<file path="src/rtl/load_register.sv">
// Generic WIDTH-bit storage register with a load enable and an asynchronous
// active-low reset. It latches operands, opcodes and results in the ALU datapath.
module load_register #(
    parameter int unsigned           WIDTH       = 8,
    parameter logic [WIDTH-1:0]      RESET_VALUE = {WIDTH{1'b0}}
) (
    input  logic             clk,
    input  logic             reset,
    input  logic             load_en,
    input  logic [WIDTH-1:0] data_in,
    output logic [WIDTH-1:0] data_out
);

    logic [WIDTH-1:0] data_reg;
    logic [WIDTH-1:0] data_next;

    // Hold is the default. When load_en is high, the next value is data_in.
    always_comb begin
        data_next = data_reg;
        if (load_en) begin
            data_next = data_in;
        end
    end

    // Reset overrides any load at a coincident edge. It clears all bits together.
    always_ff @(posedge clk or negedge reset) begin
        if (!reset) begin
            data_reg <= RESET_VALUE;
        end else begin
            data_reg <= data_next;
        end
    end

    assign data_out = data_reg;

endmodule

</file>
<file path="config.mk">
export PLATFORM = ihp-sg13g2
export DESIGN_NAME = load_register
export DESIGN_NICKNAME = d
export VERILOG_FILES = /design/src/rtl/load_register.sv
export SDC_FILE = /design/constraint.sdc
export NUM_CORES = 1
export LEC_CHECK = 0
export ABC_CLOCK_PERIOD_IN_PS = 900
export CAP_MARGIN = 40
export CORE_AREA = 18 18 81 84
export CTS_BUF_LIST = sg13g2_buf_2 sg13g2_buf_4 sg13g2_buf_8
export DETAILED_ROUTE_END_ITERATION = 10
export DIE_AREA = 0 0 99 102
export DONT_BUFFER_PORTS = 1
export PLACE_DENSITY_LB_ADDON = 0.3
export SYNTH_ARGS = -nofsm -noshare
export SYNTH_HDL_FRONTEND = slang
export SYNTH_SLANG_ARGS = --single-unit
</file>
<file path="constraint.sdc">
create_clock -name clk -period 0.9 [get_ports clk]
set_input_delay 0.045 -clock clk [delete_from_list [all_inputs] [get_ports clk]]
set_output_delay 0.045 -clock clk [all_outputs]
set_load 0.03 [all_outputs]
</file>
**Word level (Yosys, flattened, before mapping)**

Cells that the tools add are included.

- Input bits: 11
- Register bits after elaboration: 8
- Word-level logic and storage cells: 1
- Output and inout port bits: 8

**Depth between registers and ports, before layout**

Gate-level depths: netlist of the first run.

- Depth after elaboration: 0
- Mapped depth: 2
- Depth with buffers taken out: 1

**Worst setup path before layout of the first run**

OpenSTA, ideal clock, no wires.

- Path type: reg-to-reg
- Start point: reg, netlist name data_out[0]
- End point: reg data_reg[0] (netlist: data_out[0])
- Data required time: 0.783 ns
- Path buffers: 0
- Path slack: 0.416 ns
- Stages on the path, launching flop included: 2
- Arrival time: 0.366 ns
- Period minus slack after synthesis: 0.484 ns
- Setup time: 0.117 ns
- Cell sequence: dfrbpq_1 > mux2_1

RTL lines:

| what | line | text |
|---|---|---|
| end signal: assignment | 30 | `data_reg <= data_next;` |
| end: declaration | 14 | `logic [WIDTH-1:0] data_reg;` |

==> impl_metrics.ini, run 1 <==
[floorplan]
die_w_um = 99
n_tap_cell = 0
fp.coreArea_sq_mm = 0.00401
ios = 19
die_area_sq_mm = 0.0101
fp.dieH_um = 102
rows = 17
initial_core_util_pct = 14.5

[finish]
largest_reg_flops = 8
final_nets = 33
seq_area_sq_um = 392
multi_input_area_sq_um = 145
syn2layout_area_growth_pct = -0.311
finalNonFillerCells = 20
drive_gt1_share_pct = 15.0
fillers = 298
diodes = 0

[detailed_routing]
drt_iter0_drc = 1
wl_per_cell_um = 52.9
firstDrtPassIters = 2
wl_metal4_um = 0
wirelength_um = 1060
drtAntennaViolNets = 0
via_per_inst = 6.95
dr.max_layer_used = Metal3
routed-wl-metal3_um = 637
drt-metal2-wl_um = 419
vias = 139
drc = 0

[global_route]
gr-usage-all-layers_pct = 1.66
overflow = 0
grt_pass1_vias = 179
grt_max_degree = 9
grt_pass1_wl_um = 1490
antenna_found_initial = 0

[logic_synthesis]
synthCells = 17
syn-cell-area_sq_um = 582
ys_seq_area_share_pct = 67.3
synthTopCellsByCount = dfrbpq_1 (8), mux2_1 (8), buf_16 (1)
yosysUniqueCellTypes = 3
yosys.area.top_type = dfrbpq_1
yosys.area.top_type_share_pct = 67.3
synthTopCellsByArea = dfrbpq_1 (67%), mux2_1 (25%), buf_16 (7.8%)
ys.flop_type = dfrbpq_1
syn_avg_cell_area_sq_um = 34.3
yosys_warnings = 1
ys_seq_elements = 8
syn_nets = 28

[critical_path]
crit_chain = dlygate4sd3_1
worst-r2r-setup-slack_ns = 0.37
critical_path_arrival_ns = 0.54
max_stage_delay_ns = 0.49
cp_max_fo = 8
required_ns = 0.87
end_kind = async pin
critPathBufInv = 1
crit_family = buffers and inverters
start_kind = primary input
path_class = primary input to async pin
cpMaxStageDelayCell = dlygate4sd3_1

[clock_network]
clk_pin_slew_ns = 0.04
tritoncts = done
ctsResizeCount = 0
cts_buffers = 3
clkLatencyLatePin_ns = 0.14
htree_levels = 1
clk_path_buf_depth = 2
cts_root_buffer = buf_2
clkSinkCount = 8

[timing]
fin_worst_skew_ns = 0
fin_hold_ws_ns = 0.0231
hold_viol_final = 0
max_freq_ghz = 1.75
setup_ws_ns = 0.329
worstMarginPinSlew_ns = 0.218
fin_setup_tns_ns = 0
layout_min_cycle_time_ns = 0.571
relSlewSlack_pct = 91.3
finalCritPeriodShare_pct = 63.4
rsz0062_at_grt = false
final-setup-viol-count = 0
drv_fanout = 0
finalMaxSlewViolations = 0

[min_path]
hold_class = primary input to flop

[power_and_ir_drop]
ir_drop_v = 0.00250
cellLeakagePower_nw = 215
powerDensity_mw_per_mm2 = 1240
p_total_uw = 722

[placement]
dp.cells = 16
dp_slack_ns = 0.376
gp_congestion = 0.514
hpwlAfterDp_um = 905
numPortBuffers = 0

[outcome]
status = completed

[flow_run]
maxCapViolCount = 0
==> path summary, 6_finish.rpt <==
path / cells after the start / startpoint / to
worst max-delay path: 1 / reset / data_out[4]
worst min-delay path: 1 / data_in[1] / data_out[1]
worst max register to register: 1 / data_out[1] / data_out[1]
worst min register to register: 1 / data_out[0] / data_out[0]
max in group clk: 1 / data_out[1] / data_out[1]
min in group asynchronous: 1 / reset / data_out[5]
==> where the power goes <==
group | total, mW | internal, mW | switching [mW]
clock | 0.132 | 0.0656 | 0.0666
combinational | 0.0308 | 0.0235 | 0.00729
sequential | 0.559 | 0.511 | 0.0479
total | 0.722 | 0.600 | 0.122
==> per-layer routing <==
layer / up-vias / track usage [%]
Metal3: 0 / 3.68
Metal1: 72 / -
Metal5: - / 0
Metal4: 0 / 0
Metal2: 67 / 2.82
==> cell families after synthesis <==
| kind of cell | share of synthesized area, % |
|---|---|
| muxes | 24.9 |
| buffers and inverters | 7.79 |
| DFF | 67.3 |
==> timing repair <==
| item | CTS | global route |
|---|---|---|
| setup buffers | 0 | 0 |
| hold buffers | 1 | 0 |
| endpoints found under the hold margin | 8 | 0 |
==> cells in the final DEF, fill, tap and decap left out <==
master,instances
buf_2,3
dfrbpq_1,8
dlygate4sd3_1,1
mux2_1,8
==> stage by stage <==
step / instance area (sq um) / utilization (%)
floorplan: 582 / -
global placement: 537 / 13.4
detailed placement: 537 / 13.4
CTS: 581 / 14.5
global route: 581 / 14.5
finish: 581 / 14.5
==> final cells by class <==
type                    instances  area share, %
repair buffers                  1           2.81
multi-input cells               8           25.0
clock buffers                   3           4.69
flip-flops and latches          8           67.5
Note: power is estimated with default switching activity, not from simulation.
==> run 2: changes to the inputs <==
--- a/config.mk
+++ b/config.mk
@@ -5,7 +5,7 @@
 export SDC_FILE = /design/constraint.sdc
 export NUM_CORES = 1
 export LEC_CHECK = 0
-export ABC_CLOCK_PERIOD_IN_PS = 900
+export ABC_CLOCK_PERIOD_IN_PS = 800
 export CAP_MARGIN = 40
 export CORE_AREA = 18 18 81 84
 export CTS_BUF_LIST = sg13g2_buf_2 sg13g2_buf_4 sg13g2_buf_8
==> constraint.sdc (replaced) <==
create_clock -name clk -period 0.8 [get_ports clk]
set_input_delay 0.04 -clock clk [delete_from_list [all_inputs] [get_ports clk]]
set_output_delay 0.04 -clock clk [all_outputs]
set_load 0.03 [all_outputs]
==> run 2 against run 1 <==
Effect of this change:
- via count shrank 2.2%
- setup slack worse by 0.095 ns
- design area grew 5.3%
- non-clock buffer count rose by 3
- clock-buffer cell count unchanged
- clock skew is the same
- sequential power rose by 10%
- critical endpoint is now data_out[2]
==> impl_metrics.ini, run 2 (synthesis results as in run 1) <==
[finish]
syn2layout_area_growth_pct = 4.98
drive_gt1_share_pct = 13.0
final_nets = 36
layout_common_cells = mux2_1 (8), dfrbpq_1 (8), buf_2 (3), dlygate4sd3_1 (2), buf_1 (2)
largest_reg_flops = 8
diodes = 0
final_util_pct = 15.2

[floorplan]
rows = 17
ios = 19
die_w_um = 99
fp.dieH_um = 102
initial_core_util_pct = 14.5
fp.coreArea_sq_mm = 0.00401
n_tap_cell = 0
die_area_sq_mm = 0.0101

[min_path]
hold_class = primary input to flop

[clock_network]
clkLatencyLatePin_ns = 0.15
cts_buffers = 3
ctsResizeCount = 0
clkSinkCount = 8
clk_path_buf_depth = 2
cts_hold_buf = 1
htree_levels = 1
cts_root_buffer = buf_2
tritoncts = done
cts_setup_buffers = 0
clk_pin_slew_ns = 0.05

[critical_path]
r2r_cells = 1
required_ns = 0.77
cp-startpoint = reset
critPathBufInv = 1
crit_family = buffers and inverters
cp.depth = 1
path_class = primary input to async pin
crit_chain = dlygate4sd3_1
crit_end = data_out[2]
worst-r2r-setup-slack_ns = 0.27
cp_max_fo = 8
critical_path_arrival_ns = 0.53
max_stage_delay_ns = 0.49
end_kind = async pin
start_kind = primary input
r2r_start = data_out[7]
r2r-end = data_out[7]
cpMaxStageDelayCell = dlygate4sd3_1

[timing]
max_freq_ghz = 1.77
rsz0062_at_grt = false
relSlewSlack_pct = 91.3
final-setup-viol-count = 0
hold_viol_final = 0
drv_fanout = 0
finalCritPeriodShare_pct = 70.7
worstMarginPinSlew_ns = 0.219
fin_setup_tns_ns = 0
finalMaxSlewViolations = 0
fin_worst_skew_ns = 0
layout_min_cycle_time_ns = 0.566

[global_route]
grt_pass1_wl_um = 1490
antenna_found_initial = 0
grt_max_degree = 9
gr-usage-all-layers_pct = 1.65
overflow = 0
grt_pass1_vias = 175

[detailed_routing]
drt_iter0_drc = 9
wl_per_cell_um = 45.5
wirelength_um = 1050
drtAntennaViolNets = 0
via_per_inst = 5.91
drc = 0
firstDrtPassIters = 2
vias = 136

[flow_run]
maxCapViolCount = 0

[outcome]
status = completed

[placement]
gp_congestion = 0.514
hpwlAfterDp_um = 904
numPortBuffers = 0

[power_and_ir_drop]
powerDensity_mw_per_mm2 = 1340
ir_drop_v = 0.00338
cellLeakagePower_nw = 214
p_total_uw = 821
run 2: cell count changes in the layout (fill, tap and decap cells not counted):
cell / change
dlygate4sd3_1: +1
buf_1: +2
run 2: layout make-up:
type	count	area, sq um
Timing Repair Buffer	4	47.2
Clock buffer	3	27.2
Multi-Input combinational cell	8	145
Fill cell	294	3400
Sequential cell	8	392
run 2: how the worst min path moves through the flow:
stage	from	end	slack [ns]	cells after the start
2_1_floorplan	reset	data_out[0]	0.14	0
3_3_place_gp	reset	data_out[1]	0.14	0
3_5_place_dp	reset	data_out[5]	0.14	0
4_1_cts	data_in[1]	data_out[1]	0.01	1
5_1_grt	data_in[5]	data_out[5]	0.002	1
6_report	data_in[6]	data_out[6]	0.02	1
run 2: power breakdown:
group	switching, mW	internal, mW
combinational	0.0204	0.0320
sequential	0.0426	0.574
clock	0.0773	0.0739
total	0.140	0.680
run 2: per-layer routing:
| layer | GRT usage, % | routed length [um] | vias to the layer above |
|---|---|---|---|
| Metal1 | - | - | 78 |
| Metal2 | 2.96 | 449 | 58 |
| Metal3 | 3.53 | 597 | 0 |
| Metal4 | 0 | 0 | 0 |
| Metal5 | 0 | 0 | - |
run 2: per-stage QoR:
step	cell area, sq um	setup slack, ns	hold slack, ns	std cells
floorplan	582	0.316	0.137	17
global placement	552	0.283	0.140	18
detailed placement	552	0.281	0.141	18
CTS	595	0.216	0.0106	22
global route	611	0.211	0.00229	23
finish	611	0.234	0.0169	23
==> run 3: changes to the inputs <==
--- a/config.mk
+++ b/config.mk
@@ -5,6 +5,7 @@
 export SDC_FILE = /design/constraint.sdc
 export NUM_CORES = 1
 export LEC_CHECK = 0
+export ABC_AREA = 1
 export ABC_CLOCK_PERIOD_IN_PS = 800
 export CAP_MARGIN = 40
 export CORE_AREA = 18 18 81 84
==> run 3 against run 2 <==
Effect of this change:
- the flow now finishes with violations (hold timing)
- first-iteration DRC count is 100% higher
- synthesized cell count grew 100%
- global-route usage up 0.41 points
- clock power increased by 3%
- final cell count rose by 100%
- maximum frequency fell by 3.0%
- register-to-register slack about the same
- largest power group unchanged
- non-clock buffer count is 7 higher
- largest cell class unchanged
==> impl_metrics.ini, run 3 <==
[timing]
hold_viol_final = 1
final-setup-viol-count = 0
relSlewSlack_pct = 90.6
max_freq_ghz = 1.71
finalMaxSlewViolations = 0
layout_min_cycle_time_ns = 0.583
fin_hold_ws_ns = -0.000153
fin_worst_skew_ns = 0
worstMarginPinSlew_ns = 0.235
fin_setup_tns_ns = 0
drv_fanout = 0
finalCritPeriodShare_pct = 72.9
rsz0062_at_grt = false

[logic_synthesis]
yosys.area.top_type_share_pct = 55.7
synth_most_common_cell = nand2_2
synthTopCellsByArea = dfrbpq_1 (56%), nand2_2 (25%), nand2_1 (8.2%)
synthCells = 34
synthTopCellsByCount = nand2_2 (16), dfrbpq_1 (8), nand2_1 (8)
yosysUniqueCellTypes = 5
ys_seq_area_share_pct = 55.7
ys.flop_type = dfrbpq_1
syn_avg_cell_area_sq_um = 20.7
syn_nets = 45
syn-cell-area_sq_um = 704
yosys.area.top_type = dfrbpq_1
ys_seq_elements = 8
yosys_warnings = 1

[placement]
gp_congestion = 0.496
numPortBuffers = 0
dp.cells = 33

[critical_path]
cpMaxStageDelayCell = dlygate4sd3_1
end_kind = async pin
worst-r2r-setup-slack_ns = 0.27
cp_max_fo = 8
crit_chain = dlygate4sd3_1
critPathBufInv = 1
start_kind = primary input
required_ns = 0.76
critical_path_arrival_ns = 0.55
max_stage_delay_ns = 0.50
path_class = primary input to async pin
crit_family = buffers and inverters

[detailed_routing]
vias = 226
drt_iter0_drc = 18
via_per_inst = 4.81
firstDrtPassIters = 3
wirelength_um = 1360
drc = 0
drtAntennaViolNets = 0
wl_per_cell_um = 28.9

[global_route]
grt_pass1_wl_um = 2030
grt_pass1_vias = 265
overflow = 0
antenna_found_initial = 0
grt_max_degree = 9
gr-usage-all-layers_pct = 2.05

[floorplan]
rows = 17
n_tap_cell = 0
initial_core_util_pct = 17.6
fp.dieH_um = 102
fp.coreArea_sq_mm = 0.00401
die_w_um = 99
ios = 19
die_area_sq_mm = 0.0101

[power_and_ir_drop]
cellLeakagePower_nw = 202
ir_drop_v = 0.00149
p_int_uw = 695
powerDensity_mw_per_mm2 = 991
p_sw_share_pct = 18.9
combPwrFrac_pct = 9.1
p_sw_uw = 162
p_clk_share_pct = 18.2
seq_power_share_pct = 72.7

[clock_network]
ctsResizeCount = 0
clkSinkCount = 8
cts_hold_buf = 10
cts_buffers = 3
clkLatencyLatePin_ns = 0.14
tritoncts = done
cts_setup_buffers = 0
htree_levels = 1
clk_path_buf_depth = 2
cts_root_buffer = buf_2
clk_pin_slew_ns = 0.04

[outcome]
violations = hold timing
status = finished with violations

[finish]
largest_reg_flops = 8
finalNonFillerCells = 47
fillers = 290
layout.cells.most_common = nand2_2
drive_gt1_share_pct = 42.6
layout_common_cells = nand2_2 (16), dlygate4sd3_1 (11), nand2_1 (8), dfrbpq_1 (8), buf_2 (3)
final_nets = 60
diodes = 0
syn2layout_area_growth_pct = 22.9

[flow_run]
maxCapViolCount = 0

[min_path]
hold_class = primary input to flop
run 3: cell families (layout without fill, tap and decap cells):
| kind of cell | Yosys count | in the layout | synth area share [%] |
|---|---|---|---|
| simple gates | 24 | 24 | 33.0 |
| flops | 8 | 8 | 55.7 |
| buf+inv | 2 | 15 | 11.3 |
run 3: through the flow:
stage / hold slack (ns) / setup WS (ns) / area (sq um) / power, mW / utilization [%]
after floorplan: 0.137 / 0.330 / 704 / 0.675 / -
after global placement: 0.142 / 0.300 / 659 / 0.670 / 16.4
after detailed placement: 0.142 / 0.297 / 659 / 0.672 / 16.4
after CTS: 0.000720 / 0.204 / 849 / 0.865 / 21.2
after global routing: 0.0000877 / 0.209 / 865 / 0.893 / 21.6
final: -0.000153 / 0.217 / 865 / 0.857 / 21.6
run 3: metal layers:
layer	part of all wire [%]	vias to the layer above	routed length (um)	GRT usage [%]
Metal3	47	0	640	3.68
Metal2	53	91	716	4.61
Metal4	0	0	0	0
Metal1	-	135	-	-
Metal5	0	-	0	0
run 3: area by class of cell:
type	instances	area [sq um]	area share, %
sequential	8	392	45.3
multi-input combinational	24	232	26.8
timing repair buffer	11	180	20.8
inverter	1	34.5	3.98
clock buffer	3	27.2	3.14
run 3: power groups by stage:
stage | logic, mW | registers (mW) | clock network (mW)
after floorplan | 0.0502 | 0.624 | 0
after global placement | 0.0383 | 0.632 | 0
after detailed placement | 0.0392 | 0.633 | 0
after CTS | 0.0764 | 0.626 | 0.163
after global routing | 0.0863 | 0.628 | 0.179
final | 0.0777 | 0.623 | 0.156
run 3: final timing paths:
path	endpoint	cells after the start	from
worst min-delay path	data_out[5]	2	load_en
max in group clk	data_out[2]	2	data_out[2]
worst min register to register	data_out[5]	2	data_out[5]
worst max-delay path	data_out[3]	1	reset
min in group asynchronous	data_out[7]	1	reset
worst max register to register	data_out[2]	2	data_out[2]
